--- src/rtl/pipe_pkg.sv ---
// pipe_pkg: shared width, word type and drain-state encoding for the pipe drain stage
package pipe_pkg;
  localparam int PIPE_WIDTH = 28;
  typedef logic [PIPE_WIDTH-1:0] pipe_word_t;
  typedef enum logic [1:0] {EMPTY, FULL1, FULL2} drain_state_t;
endpackage

--- src/rtl/pipe_slot.sv ---
// pipe_slot: one WIDTH-bit storage entry with load enable, plus a stored parity bit
// when PIPE_DRAIN_STAGE_PARITY_EN is defined.
// Ports: clk, rst_n (async active-low), load, d -> q; optional par_d -> par_q.
module pipe_slot
  import pipe_pkg::*;
#(
  parameter int WIDTH = PIPE_WIDTH
) (
  input  logic             clk,
  input  logic             rst_n,
  input  logic             load,
  input  logic [WIDTH-1:0] d,
  output logic [WIDTH-1:0] q
`ifdef PIPE_DRAIN_STAGE_PARITY_EN
  ,
  input  logic             par_d,
  output logic             par_q
`endif
);
  always_ff @(posedge clk or negedge rst_n)
    if (!rst_n) q <= '0;
    else if (load) q <= d;
`ifdef PIPE_DRAIN_STAGE_PARITY_EN
  always_ff @(posedge clk or negedge rst_n)
    if (!rst_n) par_q <= 1'b0;
    else if (load) par_q <= par_d;
`endif
endmodule

--- src/rtl/pipe_drain_stage.sv ---
// pipe_drain_stage: 2-entry skid buffer handing latch-bank words downstream over valid/ready.
// Ports: clk, rst_n (async active-low), in_valid/in_data/in_ready (upstream),
// out_valid/out_data/out_ready (downstream), flush (sync discard), count (words held).
// Optional macro PIPE_DRAIN_STAGE_PARITY_EN adds par_inject input and par_err output.
module pipe_drain_stage
  import pipe_pkg::*;
#(
  parameter int WIDTH = PIPE_WIDTH
) (
  input  logic             clk,
  input  logic             rst_n,
  input  logic             in_valid,
  input  logic [WIDTH-1:0] in_data,
  output logic             in_ready,
  output logic             out_valid,
  output logic [WIDTH-1:0] out_data,
  input  logic             out_ready,
  input  logic             flush,
  output logic [1:0]       count
`ifdef PIPE_DRAIN_STAGE_PARITY_EN
  ,
  input  logic             par_inject,
  output logic             par_err
`endif
);
  drain_state_t     state, state_nx;
  logic             accepted, drained, main_load, skid_load;
  logic [WIDTH-1:0] skid_q, main_d;
  assign accepted = in_valid & in_ready;
  assign drained  = out_valid & out_ready;
  assign count    = state;
  always_comb begin
    state_nx = flush ? EMPTY :
               state == EMPTY ? (accepted ? FULL1 : EMPTY) :
               state == FULL1 ? (accepted & !drained ? FULL2 : !accepted & drained ? EMPTY : FULL1) :
               (drained ? FULL1 : FULL2);
  end
  // Main loads a fresh word when empty or when draining in FULL1; in FULL2 it refills from skid.
  assign main_load = !flush & (state == FULL2 ? drained : accepted & (state == EMPTY | drained));
  assign skid_load = !flush & state == FULL1 & accepted & !drained;
  assign main_d    = state == FULL2 ? skid_q : in_data;
  // Outputs are registered from the next state so in_ready never depends on out_ready.
  always_ff @(posedge clk or negedge rst_n)
    if (!rst_n) begin
      state     <= EMPTY;
      out_valid <= 1'b0;
      in_ready  <= 1'b1;
    end else begin
      state     <= state_nx;
      out_valid <= state_nx != EMPTY;
      in_ready  <= state_nx != FULL2;
    end
`ifdef PIPE_DRAIN_STAGE_PARITY_EN
  logic in_par, skid_par, main_par;
  assign in_par  = ^in_data ^ par_inject;
  assign par_err = out_valid & ((^out_data) != main_par);
  pipe_slot #(.WIDTH(WIDTH)) u_main (
    .clk(clk), .rst_n(rst_n), .load(main_load), .d(main_d), .q(out_data),
    .par_d(state == FULL2 ? skid_par : in_par), .par_q(main_par));
  pipe_slot #(.WIDTH(WIDTH)) u_skid (
    .clk(clk), .rst_n(rst_n), .load(skid_load), .d(in_data), .q(skid_q),
    .par_d(in_par), .par_q(skid_par));
`else
  pipe_slot #(.WIDTH(WIDTH)) u_main (
    .clk(clk), .rst_n(rst_n), .load(main_load), .d(main_d), .q(out_data));
  pipe_slot #(.WIDTH(WIDTH)) u_skid (
    .clk(clk), .rst_n(rst_n), .load(skid_load), .d(in_data), .q(skid_q));
`endif
  always_ff @(posedge clk)
    if (rst_n) begin
      assert (count != 2'd3) else $error("count overflow");
      assert (!(drained && count == 2'd0)) else $error("count underflow");
    end
endmodule

--- config.mk ---
export PLATFORM = asap7
export DESIGN_NAME = pipe_drain_stage
export DESIGN_NICKNAME = d
export VERILOG_FILES = /design/src/rtl/pipe_pkg.sv /design/src/rtl/pipe_slot.sv /design/src/rtl/pipe_drain_stage.sv
export SDC_FILE = /design/constraint.sdc
export NUM_CORES = 1
export LEC_CHECK = 0
export BUFFER_PORTS_ARGS = -buffer_cell BUFx3_ASAP7_75t_R
export CAP_MARGIN = 20
export CORE_MARGIN = 0.75
export CORE_UTILIZATION = 50
export CORNER = BC
export DETAILED_ROUTE_END_ITERATION = 10
export HOLD_SLACK_MARGIN = 8.0
export PLACE_DENSITY = 0.74
export RECOVER_POWER = 100
export SLEW_MARGIN = 40
export SYNTH_ARGS = -nofsm -noshare
export SYNTH_HDL_FRONTEND = slang
export SYNTH_SLANG_ARGS = --single-unit
--- constraint.sdc ---
# times in ps, capacitances in fF
create_clock -name clk -period 280 [get_ports clk]
set_input_delay 0 -clock clk [delete_from_list [all_inputs] [get_ports clk]]
set_output_delay 0 -clock clk [all_outputs]
set_load 0.5 [all_outputs]
==> impl_metrics.env, run 1 <==
export IMPL_outcome="completed"
export IMPL_hold_ws_ps=11.1
export IMPL_cts_sinks=60
export IMPL_die_area_sq_um=126
export IMPL_cts_hold_buf=101
export IMPL_worstPathRequired_ps=319
export IMPL_tns_ps=0
export IMPL_setup_violations_final=0
export IMPL_power_density_nw_per_um2=21600
export IMPL_grt_max_degree=60
export IMPL_synth_top_area_share_pct=48.0
export IMPL_path_class="reg -> reg"
export IMPL_grtUsageTotal_pct=10.5
export IMPL_cts_tree="done"
export IMPL_yosys_top_cells_area="DFFASRHQNx1 48%, AOI21x1 14%, AND5x1 6.9%, OAI21x1 6.7%, OR3x1 5.4%"
export IMPL_grt_setup_unrepaired="no"
export IMPL_numCtsBuffers=9
export IMPL_power_total_w=0.00142
export IMPL_postSynthRegisterBits=60
export IMPL_cts_clk_slew_worst_paths_ps=21
export IMPL_first_iter_violations=89
export IMPL_rows=35
export IMPL_fin_cells=623
export IMPL_drt_pass1_iterations=4
export IMPL_grt_pass1_vias=3721
export IMPL_worstPathMaxFanout=56
export IMPL_slew_violations=0
export IMPL_io_pin_count=65
export IMPL_ctsHtreeMaxLevel=3
export IMPL_clockBufferDepth=2
export IMPL_clockRootBuffer="BUFx2"
export IMPL_vdd_ir_drop_max_uv=6400
export IMPL_postSynthCellCount=309
export IMPL_dp_cells=478
export IMPL_timing_fmax_mhz=4400
export IMPL_fp_dieH_microns=11.2
export IMPL_crit_path_cell_trace="INVx2, BUFx2, OR3x1, AND5x1, AOI21x1"
export IMPL_initial_core_util_pct=51.6
export IMPL_synth_cell_area_sq_um=47.4
export IMPL_cts_resized=0
export IMPL_clkLatencyLatePin_ps=44
export IMPL_yosys_warnings=1
export IMPL_hold_class="in -> reg"
export IMPL_arrival_ps=266
export IMPL_slowest_stage="BUFx2"
export IMPL_ys_types=26
export IMPL_drc=0
export IMPL_portBuffers=64
export IMPL_worst_pin_slew_ps=185
export IMPL_dpl_hpwl_microns=603
export IMPL_drtAntennaViolNets=0
export IMPL_ys_seq_area_share_pct=48.0
export IMPL_syn2layout_area_growth_pct=38.7
export IMPL_synth_largest_area_cell="DFFASRHQNx1"
export IMPL_fin_crit_sh_pct=81.2
export IMPL_routabilityCongestion=0.566
export IMPL_cts_setup_buffers=0
export IMPL_core_region_area_sq_um=91.9
export IMPL_p_leak_nw=29.9
export IMPL_num_nets_final=582
export IMPL_grt_ovfl_total=0
export IMPL_wl_per_cell_microns=1.69
export IMPL_cpPeakStageDelay_ps=82
export IMPL_drt_total_wl_mm=1.06
export IMPL_via_per_inst=6.44
export IMPL_maxCapViolations=0
export IMPL_hold_viol_final=0
export IMPL_die_w_microns=11.2
export IMPL_fin_crit_ps=227
export IMPL_critPathCaptureType="register"
export IMPL_worst_setup_path_start_kind="register"
export IMPL_vias=4010
export IMPL_drive_above_1_share_pct=43.2
export IMPL_grt_pass1_wl_mm=1.69
export IMPL_diodes=0
export IMPL_slew_headroom_pct=42.2
export IMPL_fin_worst_skew_ps=3.52
export IMPL_avgSynthCellArea_sq_um=0.153
-- worst paths after layout --
check                             startpoint           end  slack (ps)  cells after the start
max in group asynchronous              rst_n   u_skid.q[5]         132                      9
min in group asynchronous              rst_n      in_ready          14                      7
worst max register to register      count[0]  u_main.q[12]          53                      5
worst min-delay path                in_valid     out_valid          11                      6
worst max-delay path                count[0]  u_main.q[12]          53                      5
worst min register to register  u_main.q[16]  u_main.q[16]          39                      1
-- per-stage QoR --
stage / setup slack (ps) / util, % / instance area [sq um]
final: 52.6 / 71.5 / 65.7
after global routing: 44.6 / 71.5 / 65.7
after CTS: 80.4 / 69.9 / 64.2
after detailed placement: 94.7 / 60.1 / 55.2
after global placement: 97.1 / 60.1 / 55.2
after floorplan: 105 / - / 49.9
-- kinds of logic (layout without fill, tap and decap cells) --
kind of cell	Yosys count	count (layout)	synth area share, %
xor gates and xnor gates	1	1	0.339
AOI/OAI and AO/OA	117	117	27.4
DFF	60	60	48.0
buffers and inverters	68	253	10.4
other	1	60	0.0924
and+or+nand+nor	62	62	13.7
-- worst max-delay path: cells and delay by family, from the launching register on --
family / cells / cell delay [ps]
AO/OA/AOI/OAI: 1 / 8
flip-flops: 1 / 53
buffers and inverters: 2 / 91
AND/OR/NAND/NOR: 2 / 59
-- where the power goes --
group | leakage (nW) | internal [W] | switching, W | total (W)
clock | 1.24 | 0.000131 | 0.000113 | 0.000244
sequential | 7.11 | 0.000510 | 0.000109 | 0.000619
combinational | 21.5 | 0.000307 | 0.000250 | 0.000558
total | 29.9 | 0.000949 | 0.000472 | 0.00142
-- synth_stat cells --
cell,number
DFFASRHQNx1,60
AND3x1,1
BUFx3,10
INVx2,4
INVx3,1
BUFx12f,2
TIEHIx1,1
OA211x2,1
BUFx6f,4
AO22x2,2
BUFx2,14
AO21x1,20
AOI21x1,56
AND2x4,1
AND2x2,1
INVx1,30
NAND2x1,1
OR3x1,29
OA21x2,1
AND5x1,28
XOR2x2,1
INVx4,1
NAND3x2,1
OAI21x1,27
BUFx4f,2
AO21x2,10
-- flip-flops by register name, summed over array words and instances (netlist names) --
signal     flops
u_main.q      28
u_skid.q      28
count          2
in_ready       1
out_valid      1
-- placed cells by master, fill, tap and decap left out --
cell         count
XOR2x2           1
INVx2            3
INVx4            1
BUFx2          174
DFFASRHQNx1     60
NAND3x2          1
AND2x2           2
OA211x2          1
OAI21x1         27
OA21x2           1
BUFx6f           2
AO21x1          20
NAND2x1          1
AND3x1           1
TIEHIx1         60
AO22x2           1
AOI21x1         56
INVx3            1
BUFx12           2
INVx1           31
AO22x1           1
BUFx3           37
OR3x1           29
AND5x1          28
BUFx8            2
AO21x2          10
-- final cells by class --
class,instances,area [sq um]
Clock buffer,15,1.62
Fill cell,465,26.2
Inverter,36,1.69
Multi-Input combinational cell,180,19.6
Sequential cell,60,22.7
Tap cell,70,2.04
Tie cell,60,2.62
Timing Repair Buffer,202,15.4
-- routing by layer --
layer / track usage, % / wire length (microns) / vias up
M7: 0 / 0 / -
M6: 0 / 0 / 0
M5: 3.46 / 35 / 0
M4: 3.26 / 126 / 45
M3: 20.9 / 531 / 286
M2: 23.8 / 362 / 2165
M1: - / - / 1514
(Power assumes the default switching activity.)
==> run 2, diff against run 1 <==
--- a/config.mk
+++ b/config.mk
@@ -12,7 +12,7 @@
 export CORNER = BC
 export DETAILED_ROUTE_END_ITERATION = 10
 export HOLD_SLACK_MARGIN = 8.0
-export PLACE_DENSITY = 0.74
+export PLACE_DENSITY = 0.77
 export RECOVER_POWER = 100
 export SLEW_MARGIN = 40
 export SYNTH_ARGS = -nofsm -noshare
==> constraint.sdc (replaced) <==
# times in ps, capacitances in fF
create_clock -name clk -period 190 [get_ports clk]
set_input_delay 0 -clock clk [delete_from_list [all_inputs] [get_ports clk]]
set_output_delay 0 -clock clk [all_outputs]
set_load 0.5 [all_outputs]
==> impl_metrics.env, run 2 (synthesis gave the netlist of run 1 again) <==
export IMPL_routabilityCongestion=0.569
export IMPL_grtUsagem4_pct=2.39
export IMPL_m3_length_microns=541
export IMPL_vias=4076
export IMPL_clkLatencyLatePin_ps=44
export IMPL_grt_use_m2_pct=24.0
export IMPL_startpoint="count[1]"
export IMPL_slew_headroom_pct=59.5
export IMPL_worst_pin_slew_ps=129
export IMPL_final_common_cell="BUFx2"
export IMPL_post_route_util_pct=72.6
export IMPL_portBuffers=64
export IMPL_slowest_stage="DFFASRHQNx1"
export IMPL_seqPwrFrac_pct=45.3
export IMPL_fin_crit_sh_pct=114
export IMPL_grt_ovfl_total=0
export IMPL_pwr_share_clk_pct=18.2
export IMPL_core_region_area_sq_um=91.9
export IMPL_diodes=0
export IMPL_cts_setup_buffers=0
export IMPL_drt_total_wl_mm=1.06
export IMPL_die_area_sq_um=126
export IMPL_fin_worst_skew_ps=2.92
export IMPL_drtAntennaViolNets=0
export IMPL_path_buf_inv=1
export IMPL_fin_crit_ps=216
export IMPL_fin_ws_ps=-26.3
export IMPL_clockRootBuffer="BUFx2"
export IMPL_critPathTopFamily="flip-flops"
export IMPL_hold_viol_final=0
export IMPL_switchingPower_w=0.000674
export IMPL_busiest_layer="M2"
export IMPL_power_density_nw_per_um2=30300
export IMPL_m4_length_microns=131
export IMPL_grt_pass1_wl_mm=1.73
export IMPL_vdd_ir_drop_max_uv=9070
export IMPL_critPathCaptureType="register"
export IMPL_arrival_ps=247
export IMPL_grtUsageTotal_pct=10.6
export IMPL_drc=0
export IMPL_switching_share_pct=33.4
export IMPL_dpl_hpwl_microns=653
export IMPL_wl_per_cell_microns=1.70
export IMPL_slew_violations=0
export IMPL_via_per_inst=6.51
export IMPL_cts_tree="done"
export IMPL_worstPathRequired_ps=220
export IMPL_first_iter_violations=154
export IMPL_crit_path_cell_trace="BUFx24, OR3x1, AND5x1, AOI21x1"
export IMPL_drt_pass1_iterations=2
export IMPL_power_frac_comb_pct=36.5
export IMPL_drive_above_1_share_pct=43.7
export IMPL_hold_class="in -> reg"
export IMPL_clockBufferDepth=2
export IMPL_worstPathMaxFanout=55
export IMPL_rows=35
export IMPL_worst_setup_path_start_kind="register"
export IMPL_use_m3_pct=22.0
export IMPL_tns_ps=-399
export IMPL_initial_core_util_pct=51.6
export IMPL_syn2layout_area_growth_pct=40.8
export IMPL_timing_fmax_mhz=4620
export IMPL_grt_pass1_vias=3853
export IMPL_ctsHtreeMaxLevel=3
export IMPL_violations="negative setup slack"
export IMPL_maxCapViolations=0
export IMPL_grt_max_degree=56
export IMPL_r2r_start="count[1]"
export IMPL_cpPeakStageDelay_ps=63
export IMPL_fp_dieH_microns=11.2
export IMPL_num_nets_final=586
export IMPL_p_leak_nw=31.5
export IMPL_cts_sinks=60
export IMPL_p_int_w=0.00135
export IMPL_setup_violations_final=20
export IMPL_cts_resized=0
export IMPL_io_pin_count=65
export IMPL_hp_start="in_valid"
export IMPL_path_class="reg -> reg"
export IMPL_cts_clk_slew_worst_paths_ps=21
export IMPL_die_w_microns=11.2
export IMPL_outcome="finished, violations left"
export IMPL_numCtsBuffers=9
export IMPL_m2_length_microns=358
export IMPL_layout_common_cells="168 x BUFx2, 60 x DFFASRHQNx1, 60 x TIEHIx1, 56 x AOI21x1, 41 x BUFx3"
## run 2: final timing paths
kind / endpoint / slack (ps) / cells past startpoint
hold / removal: out_valid / 12 / 6
setup reg to reg: u_main.q[11] / -26 / 4
hold reg to reg: u_main.q[17] / 39 / 1
setup / recovery: u_main.q[11] / -26 / 4
min in group asynchronous: u_skid.q[19] / 13 / 5
max in group asynchronous: in_ready / 125 / 5
## run 2: area by class of cell
cell class,instances,area [sq um]
sequential,60,22.7
inverter,36,1.69
multi-input combinational,180,19.6
tap,70,2.04
fill,464,25.2
clock buffer,14,1.65
timing repair buffer,206,16.3
tie,60,2.62
## run 2: tightest hold or removal path, stage by stage
cell     delay (ps)
BUFx2            11
BUFx3            13
BUFx2            14
AOI21x1          13
AOI21x1           7
BUFx2            13
## run 2: through the flow
stage / instance area, sq um / instances / setup slack (ps) / power, W / hold WS [ps]
6_report: 66.7 / 626 / -26.3 / 0.00202 / 12.0
5_1_grt: 66.7 / 626 / -16.0 / 0.00208 / 11.9
4_1_cts: 65.4 / 600 / 7.89 / 0.00204 / -8.59
3_5_place_dp: 56.4 / 485 / 10.3 / 0.00164 / 8.19
3_3_place_gp: 56.4 / 485 / 11.7 / 0.00163 / 7.95
2_1_floorplan: 49.9 / 368 / 15.0 / 0.00143 / -25.8
## run 2: power groups by stage
stage / clock [W] / sequential, W / combinational (W)
floorplan: 0 / 0.000908 / 0.000519
global placement: 0 / 0.000924 / 0.000703
detailed placement: 0 / 0.000929 / 0.000713
CTS: 0.000369 / 0.000914 / 0.000760
global route: 0.000383 / 0.000927 / 0.000773
finish: 0.000368 / 0.000914 / 0.000737
## run 2: per-layer routing
| metal | vias to the layer above | share of wire (%) |
|---|---|---|
| M7 | - | 0 |
| M6 | 0 | 0 |
| M5 | 0 | 3.2 |
| M4 | 45 | 12 |
| M3 | 347 | 51 |
| M2 | 2163 | 34 |
| M1 | 1521 | - |
## run 2: what timing repair did
| action | in CTS | in global routing |
|---|---|---|
| hold endpoints to repair | 120 | 13 |
| endpoints found under the setup margin | 0 | 0 |
| hold buffers | 101 | 26 |
==> run 3, diff against run 2 <==
--- a/config.mk
+++ b/config.mk
@@ -5,6 +5,7 @@
 export SDC_FILE = /design/constraint.sdc
 export NUM_CORES = 1
 export LEC_CHECK = 0
+export ABC_AREA = 1
 export BUFFER_PORTS_ARGS = -buffer_cell BUFx3_ASAP7_75t_R
 export CAP_MARGIN = 20
 export CORE_MARGIN = 0.75
@@ -12,8 +13,9 @@
 export CORNER = BC
 export DETAILED_ROUTE_END_ITERATION = 10
 export HOLD_SLACK_MARGIN = 8.0
-export PLACE_DENSITY = 0.77
+export PLACE_DENSITY = 0.76
 export RECOVER_POWER = 100
+export SKIP_LAST_GASP = 1
 export SLEW_MARGIN = 40
 export SYNTH_ARGS = -nofsm -noshare
 export SYNTH_HDL_FRONTEND = slang
==> impl_metrics.env, run 3 <==
export IMPL_synth_cell_area_sq_um=53.8
export IMPL_synthFlopType="DFFASRHQNx1"
export IMPL_fin_crit_sh_pct=97.4
export IMPL_num_nets_final=644
export IMPL_dpl_hpwl_microns=671
export IMPL_drive_above_1_share_pct=40.4
export IMPL_path_class="reg -> reg"
export IMPL_fp_dieH_microns=11.9
export IMPL_initial_core_util_pct=50.8
export IMPL_power_density_nw_per_um2=23400
export IMPL_diodes=0
export IMPL_yosys_warnings=1
export IMPL_cts_sinks=60
export IMPL_outcome="completed"
export IMPL_register_area_sq_um=22.7
export IMPL_postSynthRegisterBits=60
export IMPL_critPathCaptureType="register"
export IMPL_portBuffers=64
export IMPL_fin_worst_skew_ps=4.08
export IMPL_timing_fmax_mhz=5400
export IMPL_synth_largest_area_cell="DFFASRHQNx1"
export IMPL_maxCapViolations=0
export IMPL_fin_ws_ps=4.96
export IMPL_vias=4002
export IMPL_slew_headroom_pct=60.3
export IMPL_synth_top_area_share_pct=42.3
export IMPL_die_area_sq_um=141
export IMPL_via_per_inst=5.78
export IMPL_clockBufferDepth=2
export IMPL_cts_clk_slew_worst_paths_ps=23
export IMPL_setup_violations_final=0
export IMPL_hold_viol_final=0
export IMPL_core_region_area_sq_um=106
export IMPL_io_pin_count=65
export IMPL_postSynthCellCount=364
export IMPL_drt_total_wl_mm=1.07
export IMPL_m2_length_microns=378
export IMPL_place_ws_ps=3.70
export IMPL_clkLatencyLatePin_ps=45
export IMPL_worstPathMaxFanout=28
export IMPL_drc=0
export IMPL_grt_pass1_wl_mm=1.80
export IMPL_multi_input_area_sq_um=26.2
export IMPL_clockRootBuffer="BUFx2"
export IMPL_grt_pass1_vias=3994
export IMPL_final_common_cell="BUFx2"
export IMPL_arrival_ps=216
export IMPL_vdd_ir_drop_max_uv=9050
export IMPL_routabilityCongestion=0.516
export IMPL_grt_ovfl_total=0
export IMPL_rows=38
export IMPL_worst_pin_slew_ps=127
export IMPL_drt_pass1_iterations=4
export IMPL_fin_crit_ps=185
export IMPL_layout_common_cells="168 x BUFx2, 96 x NOR2x1, 60 x DFFASRHQNx1, 60 x TIEHIx1, 40 x BUFx3"
export IMPL_drtAntennaViolNets=0
export IMPL_async_flop_share_pct=100
export IMPL_die_w_microns=11.9
export IMPL_first_iter_violations=108
export IMPL_numCtsBuffers=9
export IMPL_worst_setup_path_start_kind="register"
export IMPL_hold_class="in -> reg"
export IMPL_fill_cells=601
export IMPL_yosys_top_cells_area="DFFASRHQNx1 42%, NOR2x1 16%, NAND3x1 8.4%, AOI21x1 6.3%, OAI21x1 6.3%"
export IMPL_ys_seq_area_share_pct=42.3
export IMPL_m3_length_microns=567
export IMPL_yosysMostFrequentCell="NOR2x1"
export IMPL_grt_max_degree=38
export IMPL_avgSynthCellArea_sq_um=0.148
export IMPL_synth_top_cells_by_count="96 x NOR2x1, 60 x DFFASRHQNx1, 33 x INVx1"
export IMPL_grtUsageTotal_pct=10.0
export IMPL_p_leak_nw=38.3
export IMPL_cts_tree="done"
export IMPL_tns_ps=0
export IMPL_syn2layout_area_growth_pct=35.9
export IMPL_hold_ws_ps=8.43
export IMPL_ctsHtreeMaxLevel=3
export IMPL_slew_violations=0
export IMPL_worstPathRequired_ps=221
export IMPL_m4_length_microns=85
export IMPL_grt_setup_unrepaired="no"
export IMPL_ys_types=21
export IMPL_wl_per_cell_microns=1.55
export IMPL_power_total_w=0.00171
[run 3: cell count changes in the layout (fill, tap and decap cells not counted), moves of 10 or more]
cell     before  now
OR3x1        29    0
NAND3x1       0   28
AO21x1       20    1
NOR2x1        0   96
NOR2x2        0   21
AOI21x1      56   29
AO21x2       10    0
AND3x1        1   28
AND5x1       28    0
[run 3: area by class of cell]
| cell class | count | area share [%] |
|---|---|---|
| repair buffers | 203 | 22.3 |
| inverters | 36 | 2.22 |
| clock buffers | 15 | 1.72 |
| clock inverters | 1 | 0.0998 |
| tie cells | 60 | 3.59 |
| flip-flops and latches | 60 | 31.1 |
| multi-input cells | 241 | 35.9 |
| well taps | 76 | 3.03 |
[run 3: where the power goes]
group | internal [W] | total [W] | switching [W]
clock network | 0.000134 | 0.000305 | 0.000171
registers | 0.000679 | 0.000776 | 0.0000971
logic | 0.000286 | 0.000629 | 0.000342
total | 0.00110 | 0.00171 | 0.000610
[run 3: logic make-up after synthesis]
family                 share of synthesized area, %
AND/OR/NAND/NOR                                36.0
buffers and inverters                          8.84
flip-flops                                     42.3
AO/OA/AOI/OAI                                  12.7
other                                        0.0814
[run 3: critical path: stages (launching register included)]
cell         delay, ps
DFFASRHQNx1         58
BUFx3               22
AND3x2              26
BUFx24              25
NAND3x1              9
BUFx2               16
OAI21x1              5
[run 3: layer usage]
layer,up-vias,global-route usage (%),share of wire [%]
M1,1582,-,-
M2,2171,21.4,35
M3,203,22.0,53
M4,46,2.27,7.9
M5,0,3.17,3.8
M6,0,0,0
M7,-,0,0
[run 3: timing repair]
item,in CTS,in global routing
hold endpoints to repair,102,9
setup buffers,1,0
resized for setup,1,2
setup endpoints to repair,7,12
cloned,0,0
hold buffers,115,8
[run 3: final timing paths]
| kind | slack, ps | cells past startpoint | startpoint | endpoint |
|---|---|---|---|---|
| min in group asynchronous | 22 | 5 | rst_n | u_main.q[26] |
| worst min-delay path | 8 | 6 | in_data[8] | u_skid.q[8] |
| worst max-delay path | 5 | 6 | count[1] | u_skid.q[16] |
| worst max register to register | 5 | 6 | count[1] | u_skid.q[16] |
| max in group asynchronous | 111 | 5 | rst_n | in_ready |
| worst min register to register | 38 | 1 | u_skid.q[6] | u_skid.q[6] |
[run 3: metrics by stage]
step / utilization [%] / area (sq um) / cells
6_report: 69.0 / 73.1 / 692
5_1_grt: 69.0 / 73.1 / 692
4_1_cts: 69.0 / 73.0 / 684
3_5_place_dp: 59.7 / 63.2 / 552
3_3_place_gp: 59.7 / 63.2 / 552
2_1_floorplan: - / 56.3 / 423
